File: src/rtl/moore_sw_pkg.sv
// Shared definitions for the two-state Moore switch receiver and its
// transmit-side sequence encoder: state encodings, encoder FSM states and
// the sw_in code constants.
package moore_sw_pkg;

  // Receiver state encodings (s1 is the receiver reset state)
  localparam logic S1 = 1'b0;
  localparam logic S2 = 1'b1;

  // Encoder FSM states
  typedef enum logic [1:0] {
    IDLE   = 2'd0,
    SETUP  = 2'd1,
    STROBE = 2'd2,
    HOLD   = 2'd3
  } enc_state_t;

  // sw_in code constants
  localparam logic [1:0] SW_ZERO  = 2'b00;
  localparam logic [1:0] SW_ONE   = 2'b01;
  localparam logic [1:0] SW_TWO   = 2'b10;
  localparam logic [1:0] SW_THREE = 2'b11;

endpackage

File: src/rtl/sw_seq_encoder_if.sv
// Symbol handshake between the sequence source (master) and the encoder
// (slave): one desired receiver state per accepted valid/ready transfer.
interface sw_seq_encoder_if;

  logic in_valid;
  logic in_bit;
  logic in_ready;

  modport master (
    output in_valid,
    output in_bit,
    input  in_ready
  );

  modport slave (
    input  in_valid,
    input  in_bit,
    output in_ready
  );

endinterface

File: src/rtl/sw_code_sel.sv
// Combinational sw_in code table: given the modelled receiver state, the
// wanted next state and the alternate-code phase, pick the code that forces
// that transition. Model 0 / want 0 has a single legal code.
module sw_code_sel
  import moore_sw_pkg::*;
(
  input  logic       model_i,
  input  logic       want_i,
  input  logic       alt_i,
  output logic [1:0] sw_o
);

  // Primary code when alt_i is low, alternate code when high
  always_comb begin
    sw_o = SW_ZERO;
    unique case ({model_i, want_i})
      2'b00:   sw_o = SW_ZERO;
      2'b01:   sw_o = alt_i ? SW_THREE : SW_ONE;
      2'b11:   sw_o = alt_i ? SW_TWO   : SW_ZERO;
      2'b10:   sw_o = alt_i ? SW_THREE : SW_ONE;
      default: sw_o = SW_ZERO;
    endcase
  end

endmodule

File: src/rtl/sw_seq_encoder.sv
// Transmit-side driver for the two-state Moore switch receiver. Accepts one
// desired receiver state per handshake, presents the forcing sw code for a
// setup window, pulses ctrl for one cycle, then holds the code for a hold
// window. The receiver state is tracked in model_state.
module sw_seq_encoder
  import moore_sw_pkg::*;
#(
  parameter int unsigned SETUP_CYC  = 2,
  parameter int unsigned HOLD_CYC   = 1,
  parameter bit          ALT_ROTATE = 1'b0,
  parameter int unsigned CNT_W      = 8
) (
  input  logic               clk,
  input  logic               reset,
  sw_seq_encoder_if.slave    sym_if,
  output logic [1:0]         sw_out,
  output logic               ctrl_out,
  output logic               model_state,
  output logic               busy,
  output logic [CNT_W-1:0]   sym_count
);

  // Phase counter reload values; the counter counts down to zero inside
  // SETUP and HOLD, so a window of N cycles loads N-1.
  localparam logic [3:0] SETUP_LD = 4'(SETUP_CYC - 1);
  localparam logic [3:0] HOLD_LD  = (HOLD_CYC == 0) ? 4'd0 : 4'(HOLD_CYC - 1);

  enc_state_t       state_q, state_d;
  logic [3:0]       cnt_q, cnt_d;
  logic [1:0]       sw_q, sw_d;
  logic             ctrl_q, ctrl_d;
  logic             want_q, want_d;
  logic             model_q, model_d;
  logic             alt_q, alt_d;
  logic [CNT_W-1:0] sym_q, sym_d;
  logic             hs;
  logic [1:0]       code;

  assign hs = sym_if.in_valid && (state_q == IDLE);

  // Code is chosen from the live in_bit so it can be registered at the
  // handshake edge and appear on sw_out one cycle later.
  sw_code_sel u_code_sel (
    .model_i (model_q),
    .want_i  (sym_if.in_bit),
    .alt_i   (alt_q),
    .sw_o    (code)
  );

  // State register
  always_ff @(posedge clk) begin
    if (reset) begin
      state_q <= IDLE;
    end else begin
      state_q <= state_d;
    end
  end

  // Next-state logic: IDLE -> SETUP -> STROBE -> (HOLD) -> IDLE
  always_comb begin
    state_d = state_q;
    unique case (state_q)
      IDLE:    if (hs) state_d = SETUP;
      SETUP:   if (cnt_q == 4'd0) state_d = STROBE;
      STROBE:  state_d = (HOLD_CYC == 0) ? IDLE : HOLD;
      HOLD:    if (cnt_q == 4'd0) state_d = IDLE;
      default: state_d = IDLE;
    endcase
  end

  // Output/datapath next values; ctrl is registered so it is high exactly
  // while the FSM sits in STROBE.
  always_comb begin
    cnt_d   = cnt_q;
    sw_d    = sw_q;
    want_d  = want_q;
    model_d = model_q;
    alt_d   = alt_q;
    sym_d   = sym_q;
    ctrl_d  = (state_d == STROBE);
    unique case (state_q)
      IDLE: begin
        if (hs) begin
          sw_d   = code;
          want_d = sym_if.in_bit;
          cnt_d  = SETUP_LD;
        end
      end
      SETUP: begin
        if (cnt_q != 4'd0) cnt_d = cnt_q - 4'd1;
      end
      STROBE: begin
        model_d = want_q;
        sym_d   = sym_q + CNT_W'(1);
        if (ALT_ROTATE) alt_d = ~alt_q;
        cnt_d   = HOLD_LD;
      end
      HOLD: begin
        if (cnt_q != 4'd0) cnt_d = cnt_q - 4'd1;
      end
      default: cnt_d = cnt_q;
    endcase
  end

  // Output and datapath registers; reset realigns with the receiver reset
  always_ff @(posedge clk) begin
    if (reset) begin
      cnt_q   <= 4'd0;
      sw_q    <= SW_ZERO;
      ctrl_q  <= 1'b0;
      want_q  <= S1;
      model_q <= S1;
      alt_q   <= 1'b0;
      sym_q   <= '0;
    end else begin
      cnt_q   <= cnt_d;
      sw_q    <= sw_d;
      ctrl_q  <= ctrl_d;
      want_q  <= want_d;
      model_q <= model_d;
      alt_q   <= alt_d;
      sym_q   <= sym_d;
    end
  end

  assign sym_if.in_ready = (state_q == IDLE);
  assign busy            = (state_q != IDLE);
  assign sw_out          = sw_q;
  assign ctrl_out        = ctrl_q;
  assign model_state     = model_q;
  assign sym_count       = sym_q;

endmodule

File: src/flat_wrapper.sv
// flat-port wrapper written by rule: the top's interface ports become plain ports
module sw_seq_encoder_flat import moore_sw_pkg::*;
#(
  parameter int unsigned SETUP_CYC  = 2,
  parameter int unsigned HOLD_CYC   = 1,
  parameter bit          ALT_ROTATE = 1'b0,
  parameter int unsigned CNT_W      = 8
)
  (clk, reset, sw_out, ctrl_out, model_state, busy, sym_count, sym_if_in_valid, sym_if_in_bit, sym_if_in_ready);
  sw_seq_encoder_if sym_if_i ();
  input  logic clk;
  input  logic reset;
  output logic [1:0] sw_out;
  output logic ctrl_out;
  output logic model_state;
  output logic busy;
  output logic [CNT_W-1:0] sym_count;
  input wire logic [$bits(sym_if_i.in_valid)-1:0] sym_if_in_valid;
  input wire logic [$bits(sym_if_i.in_bit)-1:0] sym_if_in_bit;
  output wire logic [$bits(sym_if_i.in_ready)-1:0] sym_if_in_ready;
  assign sym_if_i.in_valid = sym_if_in_valid;
  assign sym_if_i.in_bit = sym_if_in_bit;
  assign sym_if_in_ready = sym_if_i.in_ready;
  sw_seq_encoder #(.SETUP_CYC(SETUP_CYC), .HOLD_CYC(HOLD_CYC), .ALT_ROTATE(ALT_ROTATE), .CNT_W(CNT_W)) u_core (.clk(clk), .reset(reset), .sym_if(sym_if_i), .sw_out(sw_out), .ctrl_out(ctrl_out), .model_state(model_state), .busy(busy), .sym_count(sym_count));
endmodule
File: config.mk
export PLATFORM = asap7
export DESIGN_NAME = sw_seq_encoder_flat
export DESIGN_NICKNAME = d
export VERILOG_FILES = /design/src/rtl/moore_sw_pkg.sv /design/src/rtl/sw_seq_encoder_if.sv /design/src/rtl/sw_code_sel.sv /design/src/rtl/sw_seq_encoder.sv /design/src/flat_wrapper.sv
export SDC_FILE = /design/constraint.sdc
export NUM_CORES = 1
export LEC_CHECK = 0
export BUFFER_PORTS_ARGS = -buffer_cell BUFx4_ASAP7_75t_R
export CAP_MARGIN = 30
export CORE_MARGIN = 2
export CORE_UTILIZATION = 51
export CORNER = TC
export CTS_BUF_LIST = BUFx4_ASAP7_75t_R BUFx8_ASAP7_75t_R
export CTS_CLUSTER_SIZE = 28
export DETAILED_ROUTE_END_ITERATION = 6
export HOLD_SLACK_MARGIN = 15.0
export PLACE_DENSITY = 0.78
export SLEW_MARGIN = 20
export SYNTH_ARGS = -nofsm -noshare
export SYNTH_HDL_FRONTEND = slang
export SYNTH_SLANG_ARGS = --single-unit
File: constraint.sdc
# times in ps, capacitances in fF
create_clock -name clk -period 195 [get_ports clk]
set_input_delay 9.75 -clock clk [delete_from_list [all_inputs] [get_ports clk]]
set_output_delay 9.75 -clock clk [all_outputs]
set_load 3 [all_outputs]
=== Word level (Yosys, flattened, before mapping) ===
Index checks and enable logic that the tools add are counted.

* Add/sub/neg operators: 2
* Equal/unequal tests: 9
* Mux-type cells: 8
* Reductions and logical operators: 11

{| class="wikitable"
|+ Operators with widths
! cell !! count
|-
| 4-bit case mux with 3 select lines || 1
|-
| 2-bit == test, second input constant || 5
|-
| 8-bit by 1-bit adder with 8-bit output, second input constant || 1
|-
| 4-bit two-way mux || 2
|-
| 2-bit case mux with 4 select lines || 1
|-
| 2-bit two-way mux || 3
|-
| 2-bit OR reduction || 3
|-
| 2-bit by 1-bit == test with 1-bit output, second input constant || 2
|-
| 2-bit logical NOT || 2
|-
| 4-bit logical NOT || 1
|-
| 2-bit by 1-bit inequality test with 1-bit output, second input constant || 2
|-
| 2-bit case mux with 2 select lines || 1
|-
| 2-bit AND reduction || 2
|-
| 4-bit nonzero test || 1
|-
| 4-bit by 1-bit subtractor with 4-bit output, second input constant || 1
|-
| 2-bit nonzero test || 1
|-
| 1-bit logical AND || 1
|}

* Register bits: 19
* Input port bits: 4
* Output and inout bits: 14
* Word-level logic and storage cells: 37

=== Longest topological paths before layout ===
Gate-level depths: netlist of the first run.

* Depth in word-level cells: 5
* Mapped depth: 6
* Mapped depth without buffers: 5

=== Hierarchy ===
Synthesis of the first run repeated with hierarchy kept, for this count alone.

* Cell total of the unflattened synthesis: 107
* Area total of the unflattened synthesis: 13.239 µm²

{| class="wikitable"
|+ Modules (own cells, without submodules)
! module !! times used !! cells an instance !! area an instance (µm²) !! seq. area each (µm²)
|-
| sw_seq_encoder || 1 || 105 || 12.962 || 5.540
|-
| sw_code_sel || 1 || 2 || 0.277 || 0.000
|}

=== Least setup slack after synthesis of the first run ===
OpenSTA, ideal clock, no wires.

* Kind: flip-flop to flip-flop
* From: register u_core.sym_q[2] (netlist: u_core.sym_count[2])
* To: register u_core.sym_q[7] (netlist: u_core.sym_count[7])
* Setup time: 14.9 ps
* Arrival time: 191.9 ps
* Required time: 180.1 ps
* Slack: -11.8 ps
* Stages on the path, launching flop included: 5
* Path buffers: 0
* Period minus slack after synthesis: 206.8 ps
* Path through: DFFHQNx1 > OR4x1 > OR5x1 > XNOR2x1 > AND2x4

* Cells in the longest elaborated chain, start to end: 1

{| class="wikitable"
|+ RTL lines
! what !! RTL line !! source
|-
| start: declaration || sw_seq_encoder.sv:35 || <nowiki>logic [CNT_W-1:0] sym_q, sym_d;</nowiki>
|-
| start signal: assignment || sw_seq_encoder.sv:122 || <nowiki>sym_q <= sym_d;</nowiki>
|-
| 8-bit by 1-bit adder with 8-bit output || sw_seq_encoder.sv:94 || <nowiki>sym_d = sym_q + CNT_W'(1);</nowiki>
|}

Every way passes these cells.
A chain may end at the register's enable or synchronous reset.

=== Final worst setup path of the first run ===
* From: register u_core.state_q[0]
* To: output sym_if_in_ready

* Cells in the longest elaborated chain, start to end: 1

{| class="wikitable"
|+ RTL lines
! what !! RTL line !! source
|-
| start: declaration || sw_seq_encoder.sv:28 || <nowiki>enc_state_t state_q, state_d;</nowiki>
|-
| start signal: assignment || sw_seq_encoder.sv:55 || <nowiki>state_q <= state_d;</nowiki>
|-
| 2-bit logical NOT || sw_seq_encoder.sv:126 || <nowiki>assign sym_if.in_ready = (state_q == IDLE);</nowiki>
|-
| end: declaration || flat_wrapper.sv:20 || <nowiki>output wire logic [$bits(sym_if_i.in_ready)-1:0] sym_if_in_ready;</nowiki>
|}

Every way passes these cells.

==> results.toml, run 1 <==
[routing]
detail_route.vias_per_cell = 5.509
drt_iter0_markers = 20
m2_length_um = 94
drt_pre_antenna_iters = 3
postRouteAntennaNets = 0
detailroute.wirelength.m4_um = 23
detail_route.wirelength_um = 258
drc = 0
m3_length_um = 129
routed-via-count = 953
routed_wire_length_per_instance_um = 1.491

[worst_setup_path]
critical_path.endpoint_type = "primary output"
worst_r2r_path_depth = 5
timing.critical_path.to = "sym_if_in_ready"
worst-endpoint-required_ps = 185
slowest_stage = "DFFHQNx2_ASAP7_75t_R"
cp_slowest_stage_delay_ps = 67
critPathMaxFanout = 4
path_cells = "BUFx6f -> NAND2x2 -> INVx4 -> BUFx6f"
r2r_end = "u_core.sym_count[5]$_SDFFE_PP0P_"
regToRegSetupSlack_ps = -6
critPathLaunchType = "register"
cp-startpoint = "u_core.state_q[0]$_SDFF_PP0_"
critPathKind = "reg -> out"
worst_ep_arrival_time_ps = 193
critical_path.reg2reg.startpoint = "u_core.state_q[0]$_SDFF_PP0_"
critical_path_most_common_cell = "BUFx6f_ASAP7_75t_R"

[hold_path]
worstHoldStart = "sym_if_in_valid"
type_of_the_worst_min_delay_path = "in -> reg"

[placement]
post-place-cells = 157
port-buffer-count = 16
place.gp.congestion = 0.4882
dpl.hpwl_um = 190

[yosys]
synth.avg_cell_area_um2 = 0.1295
synth_cell_types = 32
yosys_register_bits = 18
syn_area_um2 = 12.82
gate_count_post_synth = 99
synth_warnings = 1
synth.net_count = 103
synth-seq-area-share = 0.4096

[final_layout]
count_of_non_filler_cells_in_the_finished_layout = 173
multiInputGateArea_um2 = 6.051
antenna_cells_inserted = 0
sequential_cell_area_um2 = 5.263
fillerInstances = 110
nets = 144
layout_commonest_cell = "INVx1_ASAP7_75t_R"
syn_to_final_growth_pct = 40.61
layout.cells.most_common_list = "18 x INVx1_ASAP7_75t_R, 17 x BUFx4_ASAP7_75t_R, 17 x DFFHQNx1_ASAP7_75t_R, 13 x BUFx3_ASAP7_75t_R, 8 x BUFx6f_ASAP7_75t_R"
drive_above_1_share = 0.5036

[floorplan]
io-pin-count = 18
placeableCoreArea_um2 = 22.56
start_util = 0.5682
std_cell_rows = 17
dieHeight_um = 9.012
die_width_um = 9.012
die_area_um2 = 81.22

[global_routing]
gr_ovfl_total = 0
grt_max_degree = 15
grt.busiest_layer = "M3"
use_m2 = 0.08000
gr_layer_usage_m4 = 0.01488
grt_util_all_layers = 0.03941
grt.m3_usage = 0.08320
grt_first_pass_wirelength_um = 417
grt_pass1_vias = 933

[timing]
timing.final.ws_setup_ps = -7.589
fin_skew_ps = 2.995
finalCritPeriodShare = 1.039
setup_viol = 10
max_slew_margin_vs_limit = 0.7009
grt_setup_unrepaired = "true"
layout_min_cycle_time_ps = 202.6
worstMarginPinSlew_ps = 95.70
final_slew_violations = 0
finalHoldWorstSlack_ps = 21.14
achievable-frequency_ghz = 4.936
finalHoldViolations = 0

[cts]
cts_tree = "built"
root_buffer = "BUFx4_ASAP7_75t_R"
worstSkewPairLatency_ps = 52
clockBufferDepth = 2
tritoncts.num_buffers = 3
cts.sink_count = 18
cts_max_level = 1
worst_setup_hold_path_clk_slew_ps = 21

[pwr]
power.share.clock = 0.217
power_frac_seq = 0.365
netSwitchingPower_mw = 0.1099
combinationalPowerShare = 0.418
power.density_cell_area_nw_per_um2 = 20220
static-leakage-power_nw = 19.17
ir_worst_vdd_mv = 11.74
power_report.internal_total_mw = 0.2545
power_switching_share = 0.3015

[outcome]
status = "finished with violations"
violations = "setup timing"

[flow_run]
max-cap-violations = 0
## through the flow
step | setup TNS, ps | total power, mW | instance area (um^2) | utilization | setup WS, ps
2_1_floorplan | -28.55 | 0.2270 | 12.89 | - | -9.306
3_3_place_gp | -91.72 | 0.2591 | 16.18 | 0.7175 | -12.76
3_5_place_dp | -110.3 | 0.2600 | 16.18 | 0.7175 | -14.57
4_1_cts | -29.57 | 0.3555 | 17.74 | 0.7867 | -6.608
5_1_grt | -88.77 | 0.3751 | 18.02 | 0.7990 | -13.63
6_report | -37.67 | 0.3644 | 18.02 | 0.7990 | -7.589
## cells in the mapped netlist (all sizes together)
cell type | number | share of area
BUF | 5 | 0.043
NAND3 | 1 | 0.013
OR3 | 5 | 0.034
AND2 | 6 | 0.046
OAI22 | 1 | 0.011
XNOR2 | 6 | 0.077
TIELO | 1 | 0.0034
INV | 20 | 0.076
NOR2 | 1 | 0.0068
OAI21 | 1 | 0.0091
OA21 | 2 | 0.016
AO21 | 5 | 0.034
NAND2 | 5 | 0.039
AND4 | 1 | 0.0080
OR2 | 1 | 0.0068
AND3 | 9 | 0.064
OR5 | 2 | 0.018
OA211 | 2 | 0.018
OA22 | 2 | 0.023
DFFHQN | 18 | 0.41
AOI21 | 3 | 0.027
OR4 | 2 | 0.017
## sequential cells by signal (all words and copies together) (netlist names)
signal,count
u_core.model_state,1
u_core.want_q,1
u_core.cnt_q,4
u_core.ctrl_out,1
u_core.sym_count,8
u_core.state_q,2
u_core.sw_out,1
## worst max-delay path: cells and delay by family (launching register included)
kind,cells,cell delay (ps)
flip-flops,1,67
AND/OR/NAND/NOR,1,19
buffers and inverters,3,54
## power by group through the flow
stage          Sequential, mW  Clock (mW)  Combinational [mW]
2_1_floorplan           0.136           0              0.0909
3_3_place_gp            0.138           0               0.121
3_5_place_dp            0.139           0               0.121
4_1_cts                 0.133      0.0785               0.144
5_1_grt                 0.133      0.0843               0.158
6_report                0.133      0.0792               0.152
## metal layers
| metal | part of all wire | vias to the layer above |
|---|---|---|
| M3 | 0.50 | 60 |
| M4 | 0.089 | 14 |
| M7 | 0 | - |
| M5 | 0.047 | 0 |
| M6 | 0 | 0 |
| M2 | 0.36 | 486 |
| M1 | - | 393 |
## final cells by class
cell class,count,area share
Timing Repair Buffer,41,0.2314
Clock buffer,4,0.02670
Sequential cell,18,0.2921
Tap cell,34,0.05502
Multi-Input combinational cell,55,0.3358
Tie cell,1,0.002427
Inverter,20,0.05663
## worst min-delay path by stage
stage                                           end  slack (ps)  cells after the start
detailed placement  u_core.model_state$_SDFFE_PP0P_          32                      2
CTS                      u_core.want_q$_SDFFE_PP0P_          15                      3
global placement    u_core.model_state$_SDFFE_PP0P_          32                      2
floorplan              u_core.cnt_q[0]$_SDFFE_PP0P_           4                      1
global route           u_core.state_q[0]$_SDFF_PP0_          22                      5
finish                 u_core.state_q[0]$_SDFF_PP0_          21                      5
## logic make-up (layout without fill, tap and decap cells)
family / count (synthesis) / count (layout) / share of synthesized area
AOI/OAI and AO/OA: 16 / 16 / 0.1388
xor gates and xnor gates: 6 / 6 / 0.07736
buffers and inverters: 25 / 65 / 0.1195
DFF: 18 / 18 / 0.4096
other: 1 / 1 / 0.003413
and+or+nand+nor: 33 / 33 / 0.2514
## timing repair
action,in CTS,in global routing
pin swaps,4,8
endpoints found under the hold margin,7,1
gates resized for setup,10,4
endpoints found under the setup margin,14,13
setup buffers,5,1
hold buffers,5,1
Note: power is estimated with default switching activity, not from simulation.
==> run 2, diff against run 1 <==
--- a/config.mk
+++ b/config.mk
@@ -13,6 +13,7 @@
 export CTS_BUF_LIST = BUFx4_ASAP7_75t_R BUFx8_ASAP7_75t_R
 export CTS_CLUSTER_SIZE = 28
 export DETAILED_ROUTE_END_ITERATION = 6
+export GPL_TIMING_DRIVEN = 0
 export HOLD_SLACK_MARGIN = 15.0
 export PLACE_DENSITY = 0.78
 export SLEW_MARGIN = 20
==> run 2 against run 1 <==
The flow still finishes with violations (setup timing). Clock power up 0.8%. Die area unchanged. Utilization up 0.71 points. Register-to-register slack worse by 3 ps. Largest cell class unchanged. Power up 1.5%. Worst hold slack better by 2.1 ps. Clock-buffer cell count unchanged.
==> results.toml, run 2 (synthesis gave the netlist of run 1 again) <==
[outcome]
status = "finished with violations"
violations = "setup timing"

[floorplan]
start_util = 0.5682
die_width_um = 9.012
io-pin-count = 18
dieHeight_um = 9.012
std_cell_rows = 17
die_area_um2 = 81.22
placeableCoreArea_um2 = 22.56

[routing]
drc = 0
postRouteAntennaNets = 0
routed-via-count = 956
drt_iter0_markers = 2
detail_route.wirelength_um = 268
routed_wire_length_per_instance_um = 1.558
drt_pre_antenna_iters = 2
detail_route.vias_per_cell = 5.558

[pwr]
ir_worst_vdd_mv = 10.74
power.share.clock = 0.216
static-leakage-power_nw = 19.12
combinationalPowerShare = 0.429
power.density_cell_area_nw_per_um2 = 20340
power_switching_share = 0.3022
netSwitchingPower_mw = 0.1117
power_frac_seq = 0.355
power_report.internal_total_mw = 0.2580

[timing]
setup_viol = 8
timing.final.ws_setup_ps = -9.400
finalHoldWorstSlack_ps = 23.23
achievable-frequency_ghz = 4.892
grt_setup_unrepaired = "true"
fin_skew_ps = 2.388
final_slew_violations = 0
max_slew_margin_vs_limit = 0.8792
finalCritPeriodShare = 1.048
worstMarginPinSlew_ps = 38.65
layout_min_cycle_time_ps = 204.4
finalHoldViolations = 0

[final_layout]
count_of_non_filler_cells_in_the_finished_layout = 172
sequential_cell_area_um2 = 5.249
drive_above_1_share = 0.5072
layout_commonest_cell = "DFFHQNx1_ASAP7_75t_R"
multiInputGateArea_um2 = 6.269
syn_to_final_growth_pct = 41.86
fillerInstances = 106
layout.cells.most_common_list = "18 x DFFHQNx1_ASAP7_75t_R, 17 x INVx1_ASAP7_75t_R, 17 x BUFx4_ASAP7_75t_R, 10 x BUFx3_ASAP7_75t_R, 8 x BUFx2_ASAP7_75t_R"
antenna_cells_inserted = 0
nets = 143
largest_register_ff_count = 8

[global_routing]
grt_util_all_layers = 0.04001
grt_first_pass_wirelength_um = 413
gr_ovfl_total = 0
grt_pass1_vias = 932
grt_max_degree = 11

[cts]
clockBufferDepth = 2
worstSkewPairLatency_ps = 51
worst_setup_hold_path_clk_slew_ps = 21
cts.sink_count = 18
root_buffer = "BUFx4_ASAP7_75t_R"
cts_tree = "built"
tritoncts.num_buffers = 3
cts_max_level = 1

[worst_setup_path]
worst-endpoint-required_ps = 235
critical_path.reg2reg.startpoint = "u_core.state_q[0]$_SDFF_PP0_"
worst_ep_arrival_time_ps = 244
r2r_end = "u_core.sym_count[5]$_SDFFE_PP0P_"
critPathMaxFanout = 4
critPathKind = "reg -> reg"
critical_path.endpoint_type = "register"
cp-startpoint = "u_core.state_q[0]$_SDFF_PP0_"
regToRegSetupSlack_ps = -9
worst_r2r_path_depth = 5
critPathLaunchType = "register"
timing.critical_path.to = "u_core.sym_count[5]$_SDFFE_PP0P_"

[placement]
place.gp.congestion = 0.4927
port-buffer-count = 16
dpl.hpwl_um = 178.6
post-place-cells = 149

[flow_run]
max-cap-violations = 0

[hold_path]
type_of_the_worst_min_delay_path = "in -> reg"
[run 2: worst max-delay path, stage by stage, from the launching register on]
cell and delay [ps]:
DFFHQNx1_ASAP7_75t_R 56, BUFx10_ASAP7_75t_R 27, INVx8_ASAP7_75t_R 8, OR5x1_ASAP7_75t_R 55, OAI21x1_ASAP7_75t_R 17, AND3x2_ASAP7_75t_R 29
[run 2: area by class of cell]
type                       instances  share of cell area
sequential                        18              0.2887
tie                                1            0.002406
multi-input combinational         55              0.3448
tap                               34             0.05453
clock buffer                       4             0.02646
inverter                          20             0.05694
buffer                             5             0.03528
timing repair buffer              35              0.1909
[run 2: worst min-delay path by stage]
stage / endpoint / start / slack [ps] / cells past startpoint
finish: u_core.cnt_q[3]$_SDFFE_PP0P_ / sym_if_in_valid / 23 / 5
global route: u_core.cnt_q[3]$_SDFFE_PP0P_ / sym_if_in_valid / 24 / 5
CTS: u_core.cnt_q[3]$_SDFFE_PP0P_ / sym_if_in_valid / 24 / 5
detailed placement: u_core.model_state$_SDFFE_PP0P_ / reset / 32 / 2
global placement: u_core.model_state$_SDFFE_PP0P_ / reset / 32 / 2
floorplan: u_core.cnt_q[0]$_SDFFE_PP0P_ / reset / 4 / 1
[run 2: layer usage]
layer,wire [um],global-route usage
M2,98,0.08524
M3,135,0.08166
M4,26,0.01488
M5,8,0.01195
M6,0,0
M7,0,0
[run 2: what timing repair did]
item                                    CTS  global route
hold buffers                              6             0
gates resized for setup                   6             8
endpoints found under the hold margin     9             0
pin swaps                                 6            13
setup buffers                            11             2
endpoints found under the setup margin    9            17
[run 2: power groups by stage]
| stage | Sequential, mW | Combinational (mW) | Clock [mW] |
|---|---|---|---|
| detailed placement | 0.137 | 0.114 | 0 |
| global route | 0.132 | 0.165 | 0.0837 |
| finish | 0.131 | 0.159 | 0.0798 |
| global placement | 0.137 | 0.113 | 0 |
| floorplan | 0.136 | 0.0909 | 0 |
| CTS | 0.131 | 0.142 | 0.0797 |
[run 2: per-stage QoR]
step	cell area (um^2)	TNS [ps]	utilization	total power [mW]	setup slack, ps
after global placement	15.51	-69.07	0.6878	0.2499	-15.59
after detailed placement	15.51	-75.64	0.6878	0.2511	-16.78
after floorplan	12.89	-28.55	-	0.2270	-9.306
after CTS	17.76	-37.89	0.7873	0.3532	-12.50
final	18.18	-40.34	0.8061	0.3698	-9.400
after global routing	18.18	-87.41	0.8061	0.3798	-13.37
